`config.mk`:
```
export PLATFORM = asap7
export DESIGN_NAME = golden_nonce_reporter
export DESIGN_NICKNAME = d
export VERILOG_FILES = /design/src/rtl/golden_nonce_reporter.sv
export SDC_FILE = /design/constraint.sdc
export NUM_CORES = 1
export LEC_CHECK = 0
export ABC_AREA = 1
export BUFFER_PORTS_ARGS = -buffer_cell BUFx2_ASAP7_75t_R
export CAP_MARGIN = 40
export CORE_MARGIN = 2
export CORE_UTILIZATION = 35
export CORNER = BC
export DETAILED_ROUTE_END_ITERATION = 10
export HOLD_SLACK_MARGIN = 15.0
export PLACE_DENSITY = 0.51
export SLEW_MARGIN = 20
export SYNTH_ARGS = -nofsm -noshare
export SYNTH_HDL_FRONTEND = slang
export SYNTH_SLANG_ARGS = --single-unit
```
`constraint.sdc`:
```
# times in ps, capacitances in fF
create_clock -name clk -period 280 [get_ports clk]
set_clock_uncertainty 10 [all_clocks]
set_input_delay 42 -clock clk [delete_from_list [all_inputs] [get_ports clk]]
set_output_delay 42 -clock clk [all_outputs]
set_load 2 [all_outputs]
```
`src/rtl/golden_nonce_reporter.sv`:
```
// golden_nonce_reporter: queues golden nonces and streams each as a sync-prefixed 5-byte frame
module golden_nonce_reporter #(
    parameter int         FIFO_DEPTH_LOG2 = 2,
    parameter logic [7:0] SYNC_BYTE       = 8'hA5
) (
    input  logic                     clk,
    input  logic                     reset_n,
    input  logic [31:0]              nonce_in,
    input  logic                     nonce_valid,
    output logic [7:0]               tx_data,
    output logic                     tx_valid,
    input  logic                     tx_ready,
    output logic [FIFO_DEPTH_LOG2:0] fifo_count,
    output logic                     overflow,
    input  logic                     clear_overflow
);
    localparam int DEPTH = 1 << FIFO_DEPTH_LOG2;
    localparam int CW = FIFO_DEPTH_LOG2 + 1;
    localparam logic [FIFO_DEPTH_LOG2-1:0] PTR_ONE = 1;

    typedef enum logic [2:0] {IDLE, SYNC, B3, B2, B1, B0} state_t;

    state_t                     state, state_n;
    logic [31:0]                mem [DEPTH];
    logic [31:0]                holding;
    logic [FIFO_DEPTH_LOG2-1:0] wr_ptr, rd_ptr;
    logic [7:0]                 tx_data_n;
    logic                       tx_valid_n, pop, push, drop, full;

    // count only reaches its top bit when every slot is occupied
    assign full = fifo_count[FIFO_DEPTH_LOG2];
    assign push = nonce_valid && (!full || pop);
    assign drop = nonce_valid && full && !pop;

    // frame sequencer: pop in IDLE, then step through sync and nonce bytes on each handshake
    always_comb begin
        state_n    = state;
        tx_valid_n = tx_valid;
        tx_data_n  = tx_data;
        pop        = 1'b0;
        if (state == IDLE) begin
            if (fifo_count != '0) begin
                pop        = 1'b1;
                state_n    = SYNC;
                tx_valid_n = 1'b1;
                tx_data_n  = SYNC_BYTE;
            end
        end else if (tx_valid && tx_ready) begin
            case (state)
                SYNC:    begin state_n = B3; tx_data_n = holding[31:24]; end
                B3:      begin state_n = B2; tx_data_n = holding[23:16]; end
                B2:      begin state_n = B1; tx_data_n = holding[15:8]; end
                B1:      begin state_n = B0; tx_data_n = holding[7:0]; end
                default: begin state_n = IDLE; tx_valid_n = 1'b0; end
            endcase
        end
    end

    // FSM, registered stream outputs, FIFO bookkeeping and sticky overflow
    always_ff @(posedge clk or negedge reset_n) begin
        if (!reset_n) begin
            state      <= IDLE;
            tx_valid   <= 1'b0;
            tx_data    <= '0;
            holding    <= '0;
            wr_ptr     <= '0;
            rd_ptr     <= '0;
            fifo_count <= '0;
            overflow   <= 1'b0;
        end else begin
            state      <= state_n;
            tx_valid   <= tx_valid_n;
            tx_data    <= tx_data_n;
            holding    <= pop ? mem[rd_ptr] : holding;
            wr_ptr     <= push ? wr_ptr + PTR_ONE : wr_ptr;
            rd_ptr     <= pop ? rd_ptr + PTR_ONE : rd_ptr;
            fifo_count <= fifo_count + CW'(push) - CW'(pop);
            overflow   <= drop ? 1'b1 : (clear_overflow ? 1'b0 : overflow);
        end
    end

    // FIFO storage needs no reset; pointers and count define what is valid
    always_ff @(posedge clk) begin
        if (push) mem[wr_ptr] <= nonce_in;
    end
endmodule

```
==> metrics.md, run 1 <==
| Metric | Value |
|---|---|
| Reg2reg path depth | 6 |
| Setup crit end kind | flop |
| CTS sink cnt | 180 |
| Main synth FF type | DFFHQNx1 |
| Complex-gate fraction of the synthesized area | 32.2% |
| Cts hold-fix bufs | 108 |
| Max cap viols | 0 |
| Final std cells w/o fill | approximately 1300 |
| Core Area | 363 sq um |
| Vias in the first global route | a little under 8000 |
| CTS Buffer Depth | 2 |
| Die X | between 20 and 25 microns |
| Grt peak-use layer | M2 |
| Max incr delay on CP | 71 ps |
| Htree depth | 4 |
| First-pass GRT wire length | around 4400 microns |
| Critical path, cell by cell | NAND3x2 > NOR2x2 > NAND2x1 > INVx1 > FAx1 > MAJx2 |
| Syn_area_per_cell | 0.135 sq um |
| Critical path depth | 6 |
| Tightest Pin Transition | 117 ps |
| Area Growth Syn to Fin | 17.1% |
| RSZ-0062 raised after global routing | false |
| Clk Latency, worst-skew pair | 65 ps |
| First-pass detailed-route iteration total | 4 |
| Die height | between 20 and 25 microns |
| DRT antenna net count | 0 |
| Pwr dens | ~27000 nW/um^2 |
| Root buffer cell | BUFx4 |
| All-Layer GR Usage | 6.38% |
| M3 GRT Util | 12.2% |
| Drt wl/cell | 2.11 microns |
| DR vias | about 8500 |
| Simple-gate share of the synthesized area | 16.0% |
| Synth warnings | 1 |
| Hold Crit Class | input pin to flop |
| GR Util M2 | between 10% and 20% |
| Post-synth cell types | 29 |
| Site row count | 70 |
| M2 Wirelength | approximately 1300 microns |
| Adder-Cell Fraction of Synth Area | 0.257% |
| Congestion Overflow GR | 0 |
| Via density per instance | 6.49 |
| Clock transition at path regs | around 16 ps |
| TritonCTS buffer count | 17 |
| CTS tree | built |
| Crit path arrival time | between 200 and 300 ps |
| Antenna cell count | 0 |
| Final Hold Viols | 0 |
| IO Port Bufs | a little under 50 |
| Fmax | approximately 3900 MHz |
| GR M4 Demand/Resource | approximately 1.5% |
| CTS resizes | 0 |
| Largest net degree at the start of global routing | between 70 and 80 |
| Largest family of logic cells by synthesized area | compound AO/OA/AOI/OAI gates |
| Util after Layout | between 40% and 50% |
| WS Path Type | flop to flop |
| Peak supply drop | a little over 7000 uV |
| Leakage | 81.7 nW |
| # IOs | 50 |
| Period utilization | between 90% and 100% |
| #FFs+latches synth | 180 |
| Post-Route WL | 2770 microns |
| M4 WL | roughly 140 microns |
| XOR/XNOR Fraction of Synth Area | less than 1% |
| Max FO, Critical Path | 12 |
| Area of the mapped netlist | 130 sq um |
| Starting Density | a little over a third |
| CP Launch Type | flop |
| Mapped Cells | between 900 and 1000 |
| DP HPWL | 1830 microns |
| Full die area | between 500 and 600 sq um |
| M3 WL | approximately 1300 microns |
| # DRC | 0 |
| Inst Count DP | 1168 |
| TNS Setup | 0 ps |
| Final Slew Violations | 0 |
| Critical-path top delay cell | DFFASRHQNx1 |
| Routability congestion estimate | 0.538 |
| Sequential share of the synthesized area | between 40% and 50% |
| Relative slew slack | a little under two thirds |
| Minimum clock period | 258 ps |
| Hold depth | 6 |
| Nets | between 1000 and 1500 |
| Share of cells above drive strength 1 | between 20% and 30% |
| Ys async rst share | between 20% and 30% |
| Buf/Inv on CP | 1 |
| Final setup violation count | 0 |
| Status | finished clean |
| Postcts setup bufs | 0 |
| Req. time, crit path | around 320 ps |
| Family with the most delay on the worst path | simple AND/OR/NAND/NOR gates |
| Starting DRC count in detailed routing | 123 |
==> power breakdown <==
| group | total [mW] | internal (mW) | switching (mW) |
|---|---|---|---|
| Sequential | 1.78 | 1.55 | 0.233 |
| Combinational | 1.45 | 0.667 | 0.779 |
| Clock | 0.930 | 0.529 | 0.401 |
==> synthesized netlist by cell type, types with 4 or more instances <==
master	count	area share, %
DFFASRHQNx1	52	15
AOI21x1	15	1.3
NOR3x1	7	0.86
NOR2x1	114	7.6
NAND3x1	10	1.2
DFFHQNx1	128	29
BUFx2	45	2.5
BUFx3	16	1.1
NAND2x1	71	4.8
OA21x2	68	5.3
AO21x1	124	8.3
OAI21x1	189	17
NAND2x2	6	0.67
AND2x2	4	0.27
INVx1	97	3.3
==> path summary, 6_finish.rpt <==
kind	end	slack [ps]	start
max	fifo_count[2]	22	state[0]
min	mem[3][28]	18	nonce_in[28]
max reg2reg	fifo_count[2]	22	state[0]
min reg2reg	holding[2]	29	holding[2]
max in group asynchronous	holding[11]	174	reset_n
min in group asynchronous	holding[7]	28	reset_n
==> stage by stage <==
step	setup slack, ps	hold slack (ps)	total power, mW	cell area, sq um
2_1_floorplan	47.3	15.1	3.08	133
3_3_place_gp	20.1	28.2	3.22	138
3_5_place_dp	24.8	28.7	3.23	138
4_1_cts	20.5	15.1	4.18	152
5_1_grt	11.8	16.1	4.30	153
6_report	22.4	18.1	4.16	153
==> state kept, by name, summed over array words and instances, names as in the netlist, 2 cells and up <==
| signal | cells |
|---|---|
| wr_ptr | 2 |
| tx_data | 8 |
| rd_ptr | 2 |
| mem | 128 |
| fifo_count | 3 |
| state | 3 |
| holding | 32 |
==> worst reg2reg max path, stage delays in order, from the launching register on <==
cell,delay (ps)
DFFASRHQNx1,71
NAND3x2,32
NOR2x2,35
NAND2x1,28
INVx1,19
FAx1,24
MAJx2,24
==> kinds of logic after synthesis <==
group,after synthesis
xor gates and xnor gates,3
AOI/OAI and AO/OA,399
other,1
and+or+nand+nor,216
adders and majority gates,2
DFF,180
buffers and inverters,165
==> routing by layer <==
| layer | part of all wire, % | up-vias |
|---|---|---|
| M4 | 5.1 | 38 |
| M1 | - | 3497 |
| M7 | 0 | - |
| M6 | 0 | 0 |
| M2 | 46 | 4722 |
| M3 | 46 | 257 |
| M5 | 2.3 | 0 |
==> cells in the final DEF (no fill, tap or decap), types with 2 or more instances in the layout <==
cell         count
AND2x2           4
AO21x1         124
AOI21x1         15
BUFx10          16
BUFx12           3
BUFx2          160
BUFx24           2
BUFx3           15
BUFx6f          13
DFFASRHQNx1     52
DFFHQNx1       128
INVx1           96
INVx2            3
INVx3            3
INVx5            3
INVx6            2
NAND2x1         71
NAND2x2          6
NAND3x1         10
NOR2x1         114
NOR2x2           2
NOR3x1           7
OA21x2          68
OAI21x1        189
TIEHIx1         52
XOR2x2           3
==> final cells by class <==
type	instances	area [sq um]
Sequential cell	180	57.0
Fill cell	1864	211
Timing Repair Buffer	189	15.2
Inverter	99	4.37
Multi-Input combinational cell	620	63.6
Clock inverter	10	1.17
Tap cell	140	4.08
Clock buffer	22	4.94
Tie cell	52	2.27
Note: power is estimated with default switching activity, not from simulation.
==> run 2: changes to the inputs <==
- CORE_ASPECT_RATIO: default -> 0.6
==> metrics.md, run 2 (same netlist as run 1, synthesis figures left out) <==
| Metric | Value |
|---|---|
| Max reg flops | 128 (unchanged) |
| CTS tree | built (unchanged) |
| Area Growth Syn to Fin | 16.6% (was 17.1%) |
| Final Slew Violations | 0 (unchanged) |
| CP Launch Type | flop (unchanged) |
| Tightest Pin Transition | 153 ps (was 117 ps) |
| Starting DRC count in detailed routing | 152 (was 123) |
| Max cap viols | 0 (unchanged) |
| DRT antenna net count | 0 (unchanged) |
| TritonCTS buffer count | 17 (unchanged) |
| WS Path Type | flop to flop (unchanged) |
| Core Area | 362 sq um (was 363 sq um) |
| Biggest regs | mem (128), holding (32), tx_data (8) (unchanged) |
| First-pass GRT wire length | 4520 microns (was 4360 microns) |
| DP HPWL | 1930 microns (was 1830 microns) |
| Max FO, Critical Path | 34 (was 12) |
| Post-Route WL | 2910 microns (was 2770 microns) |
| RSZ-0062 raised after global routing | false (unchanged) |
| # IOs | 50 (unchanged) |
| Minimum clock period | 278 ps (was 258 ps) |
| Req. time, crit path | 315 ps (was 319 ps) |
| Vias in the first global route | 7888 (was 7897) |
| All-Layer GR Usage | 6.59% (was 6.38%) |
| Congestion Overflow GR | 0 (unchanged) |
| Drt wl/cell | 2.31 microns (was 2.11 microns) |
| Full die area | 548 sq um (was 543 sq um) |
| Site row count | 54 (was 70) |
| Period utilization | 99.3% (was 92.0%) |
| IO Port Bufs | 49 (unchanged) |
| Status | finished clean (unchanged) |
| CTS Buffer Depth | 2 (unchanged) |
| Largest net degree at the start of global routing | 72 (unchanged) |
| Most frequent cells in the layout | OAI21x1, BUFx2, DFFHQNx1, AO21x1, NOR2x1 (unchanged) |
| Postcts setup bufs | 0 (unchanged) |
| # DRC | 0 (unchanged) |
| Via density per instance | 6.91 (was 6.49) |
| Reg2reg setup slack | 2 ps (was 22 ps) |
| Clock transition at path regs | 13 ps (was 16 ps) |
| CTS sink cnt | 180 (unchanged) |
| Crit path arrival time | 313 ps (was 296 ps) |
| Relative slew slack | 52.1% (was 63.4%) |
| Share of cells above drive strength 1 | 25.1% (was 26.4%) |
| Die height | 19.0 microns (was 23.3 microns) |
| Nets | 1177 (was 1197) |
| Pre-CTS setup slack | 31.8 ps (was 24.8 ps) |
| Starting Density | 36.0% (was 35.9%) |
| Root buffer cell | BUFx8 (was BUFx4) |
| PnR Total Power | 4.43 mW (was 4.16 mW) |
| Peak supply drop | 6980 uV (was 7150 uV) |
| Clk Latency, worst-skew pair | 60 ps (was 65 ps) |
| Fmax | 3600 MHz (was 3880 MHz) |
| Pwr dens | 29200 nW/um^2 (was 27200 nW/um^2) |
| Antenna cell count | 0 (unchanged) |
| Top reg by flops | mem (unchanged) |
| TNS Setup | 0 ps (unchanged) |
| CTS resizes | 0 (unchanged) |
| Htree depth | 4 (unchanged) |
| Hold Slack | 16.6 ps (was 18.1 ps) |
| First-pass detailed-route iteration total | 4 (unchanged) |
| Die X | 28.9 microns (was 23.3 microns) |
| Hold Crit Class | input pin to asynchronous set/reset pin (was input pin to flop) |
| Most common cell after layout, fill and taps aside | OAI21x1 (unchanged) |
| DR vias | 8710 (was 8514) |
| Routability congestion estimate | 0.540 (was 0.538) |
| Cts hold-fix bufs | 89 (was 108) |
| Final setup violation count | 0 (unchanged) |
| Final Hold Viols | 0 (unchanged) |
| Setup crit end kind | flop (unchanged) |
| Final worst slack | 2.04 ps (was 22.4 ps) |
| Leakage | 82.9 nW (was 81.7 nW) |
run 2: final cells by class:
cell class / instances / area, sq um
fill: 1815 / 210
multi-input combinational: 620 / 63.6
sequential: 180 / 57.0
timing repair buffer: 169 / 13.7
clock buffer: 26 / 7.26
inverter: 99 / 4.37
tap: 108 / 3.15
tie: 52 / 2.27
clock inverter: 6 / 0.598
run 2: path summary, 6_finish.rpt:
| check | startpoint | end | cells past startpoint |
|---|---|---|---|
| max | state[1] | mem[1][31] | 8 |
| min in group clk | nonce_in[10] | mem[0][10] | 5 |
| min reg2reg | holding[3] | holding[3] | 1 |
| max in group asynchronous | reset_n | holding[6] | 5 |
| max reg2reg | state[1] | mem[1][31] | 8 |
| min | reset_n | rd_ptr[0] | 5 |
run 2: worst max-delay path, cell delays in order (launching register included):
cell and delay (ps):
DFFASRHQNx1 68, NAND3x2 32, AOI21x1 15, BUFx6f 19
BUFx3 18, NAND2x2 7, BUFx6f 20, NAND2x1 16
OAI21x1 8
run 2: report_power, final:
part | leakage (nW) | switching (mW) | internal (mW)
clock network | 7.70 | 0.434 | 0.752
registers | 25.3 | 0.236 | 1.56
logic | 49.9 | 0.786 | 0.669
total | 82.9 | 1.46 | 2.98
run 2: routing by layer:
metal / routed length [microns] / track usage [%] / share of wire (%) / vias up
M4: 192 / 2.15 / 6.6 / 49
M6: 0 / 0 / 0 / 0
M1: - / - / - / 3457
M3: 1190 / 11.0 / 41 / 310
M2: 1470 / 18.0 / 50 / 4894
M5: 57 / 1.36 / 2.0 / 0
M7: 0 / 0 / 0 / -
run 2: through the flow:
step	utilization, %	cells	area, sq um
floorplan	-	1017	133
global placement	38.0	1138	138
detailed placement	38.0	1139	138
CTS	42.0	1260	152
global route	42.0	1260	152
finish	42.0	1260	152
==> run 3: changes to the inputs <==
- clock period: 280 -> 340 ps (I/O delays scaled with it)
==> metrics.md, run 3 (same netlist as run 1, synthesis figures left out) <==
| Metric | Value |
|---|---|
| TritonCTS buffer count | 17 (unchanged) |
| WS Path Type | flop to flop (unchanged) |
| Register Area | 57.0 sq um (unchanged) |
| CTS tree | built (unchanged) |
| Final worst slack | 65.7 ps (was 2.04 ps) |
| Congestion Overflow GR | 0 (unchanged) |
| Peak supply drop | 5490 uV (was 6980 uV) |
| Minimum clock period | 274 ps (was 278 ps) |
| Leakage | 80.0 nW (was 82.9 nW) |
| TNS Setup | 0 ps (unchanged) |
| Starting DRC count in detailed routing | 150 (was 152) |
| Critical-path top delay cell | DFFASRHQNx1 (unchanged) |
| Most common cell after layout, fill and taps aside | OAI21x1 (unchanged) |
| Area of the multi-input gates | 63.6 sq um (unchanged) |
| Period utilization | 80.7% (was 99.3%) |
| Reg power frac | 41.8% (was 40.4%) |
| Area Growth Syn to Fin | 14.0% (was 16.6%) |
| RSZ-0062 raised after global routing | false (unchanged) |
| IO Port Bufs | 49 (unchanged) |
| Clock transition at path regs | 12 ps (was 13 ps) |
| Post-Route WL | 3020 microns (was 2910 microns) |
| Fmax | 3650 MHz (was 3600 MHz) |
| DRT antenna net count | 0 (unchanged) |
| P_sw | 1.19 mW (was 1.46 mW) |
| Relative slew slack | 48.1% (was 52.1%) |
| Combinational power share | 33.5% (was 32.8%) |
| Clk Latency, worst-skew pair | 64 ps (was 60 ps) |
| # DRC | 0 (unchanged) |
| Tightest Pin Transition | 166 ps (was 153 ps) |
| CTS Buffer Depth | 2 (unchanged) |
| M4 WL | 174 microns (was 192 microns) |
| CP Launch Type | flop (unchanged) |
| Hold Slack | 17.4 ps (was 16.6 ps) |
| Core Area | 362 sq um (unchanged) |
| Die height | 19.0 microns (unchanged) |
| Nets | 1151 (was 1177) |
| Util after Layout | 41.1% (was 42.0%) |
| First-pass detailed-route iteration total | 4 (unchanged) |
| # IOs | 50 (unchanged) |
| Inst Count DP | 1136 (was 1139) |
| DR vias | 8836 (was 8710) |
| Largest net degree at the start of global routing | 72 (unchanged) |
| Critical path, cell by cell | NAND3x2 > AOI21x1 > BUFx3 > NAND2x2 > BUFx3 > NAND2x1 > OAI21x1 (was NAND3x2 > AOI21x1 > BUFx6f > BUFx3 > NAND2x2 > BUFx6f > NAND2x1 > OAI21x1) |
| Final setup violation count | 0 (unchanged) |
| M2 Wirelength | 1550 microns (was 1470 microns) |
| Hold depth | 4 |
| Setup crit end kind | flop (unchanged) |
| Starting Density | 36.0% (unchanged) |
| Most used cell along the critical path | BUFx3 (was BUFx6f) |
| Reg2reg path depth | 7 (was 8) |
| All-Layer GR Usage | 6.75% (was 6.59%) |
| Site row count | 54 (unchanged) |
| Max cap viols | 0 (unchanged) |
| Internal power | 2.34 mW (was 2.98 mW) |
| Biggest regs | mem (128), holding (32), tx_data (8) (unchanged) |
| Max reg flops | 128 (unchanged) |
| Final Hold Viols | 0 (unchanged) |
| DP HPWL | 1980 microns (was 1930 microns) |
| M3 WL | 1230 microns (was 1190 microns) |
| Top routing layer in use | M6 (was M5) |
| Routability congestion estimate | 0.546 (was 0.540) |
| Pre-CTS setup slack | 67.8 ps (was 31.8 ps) |
| Drt wl/cell | 2.45 microns (was 2.31 microns) |
| Max incr delay on CP | 70 ps (was 68 ps) |
| Final Slew Violations | 0 (unchanged) |
| Clk pwr share | 24.6% (was 26.8%) |
| Root buffer cell | BUFx8 (unchanged) |
| Top reg by flops | mem (unchanged) |
| Postcts setup bufs | 0 (unchanged) |
| Via density per instance | 7.16 (was 6.91) |
| Max FO, Critical Path | 21 (was 34) |
| Final std cells w/o fill | 1234 (was 1260) |
| Htree depth | 4 (unchanged) |
| Status | finished clean (unchanged) |
| Hold Crit Class | input pin to flop (was input pin to asynchronous set/reset pin) |
| Die X | 28.9 microns (unchanged) |
| Antenna cell count | 0 (unchanged) |
| Full die area | 548 sq um (unchanged) |
| Req. time, crit path | 377 ps (was 315 ps) |
| First-pass GRT wire length | 4600 microns (was 4520 microns) |
| Crit path arrival time | 311 ps (was 313 ps) |
| Share of cells above drive strength 1 | 23.4% (was 25.1%) |
| Pwr dens | 23700 nW/um^2 (was 29200 nW/um^2) |
| Most frequent cells in the layout | OAI21x1, DFFHQNx1, AO21x1, BUFx2, NOR2x1 (was OAI21x1, BUFx2, DFFHQNx1, AO21x1, NOR2x1) |
| Fill count | 1805 (was 1815) |
| CTS sink cnt | 180 (unchanged) |
| Vias in the first global route | 7768 (was 7888) |
| Switching share of power | 33.8% (was 32.8%) |
run 3: cell types whose count changed in the layout (fill, tap and decap cells not counted), sizes merged:
cell	before	now
BUF	195	167
INV	105	107
run 3: worst paths after layout:
kind,start,to,slack [ps]
hold / removal,nonce_in[1],mem[2][1],17
setup / recovery,state[0],mem[3][14],66
hold reg to reg,holding[1],holding[1],29
min in group asynchronous,reset_n,holding[31],28
max in group asynchronous,reset_n,tx_valid,251
setup reg to reg,state[0],mem[3][14],66
run 3: routing by layer:
| metal | vias up | GRT usage (%) |
|---|---|---|
| M4 | 49 | 1.59 |
| M2 | 5033 | 19.3 |
| M6 | 0 | 0 |
| M1 | 3405 | - |
| M7 | - | 0 |
| M3 | 346 | 10.9 |
| M5 | 3 | 1.54 |
run 3: metrics by stage:
stage	instance area, sq um	power, mW
floorplan	133	2.54
global placement	137	2.66
detailed placement	137	2.67
CTS	149	3.55
global route	149	3.64
finish	149	3.53
run 3: power by group through the flow:
stage | sequential (mW) | clock [mW] | combinational (mW)
2_1_floorplan | 1.48 | 0 | 1.06
3_3_place_gp | 1.50 | 0 | 1.16
3_5_place_dp | 1.50 | 0 | 1.17
4_1_cts | 1.48 | 0.878 | 1.19
5_1_grt | 1.49 | 0.904 | 1.25
6_report | 1.48 | 0.869 | 1.18
run 3: final cells by class:
cell class,count,area share [%]
Tap cell,108,2.12
Clock buffer,24,4.16
Inverter,99,2.94
Timing Repair Buffer,143,7.68
Tie cell,52,1.53
Multi-Input combinational cell,620,42.8
Sequential cell,180,38.4
Clock inverter,8,0.432
run 3: worst max-delay path, delay by kind of cell, from the launching register on:
kind / cells / cell delay (ps)
AND/OR/NAND/NOR: 3 / 57
AO/OA/AOI/OAI: 2 / 41
flip-flops: 1 / 70
buffers and inverters: 2 / 69
run 3: repair_timing:
item | CTS | global route
gates resized for setup | 0 | 0
endpoints found under the hold margin | 155 | 0
hold buffers | 66 | 0
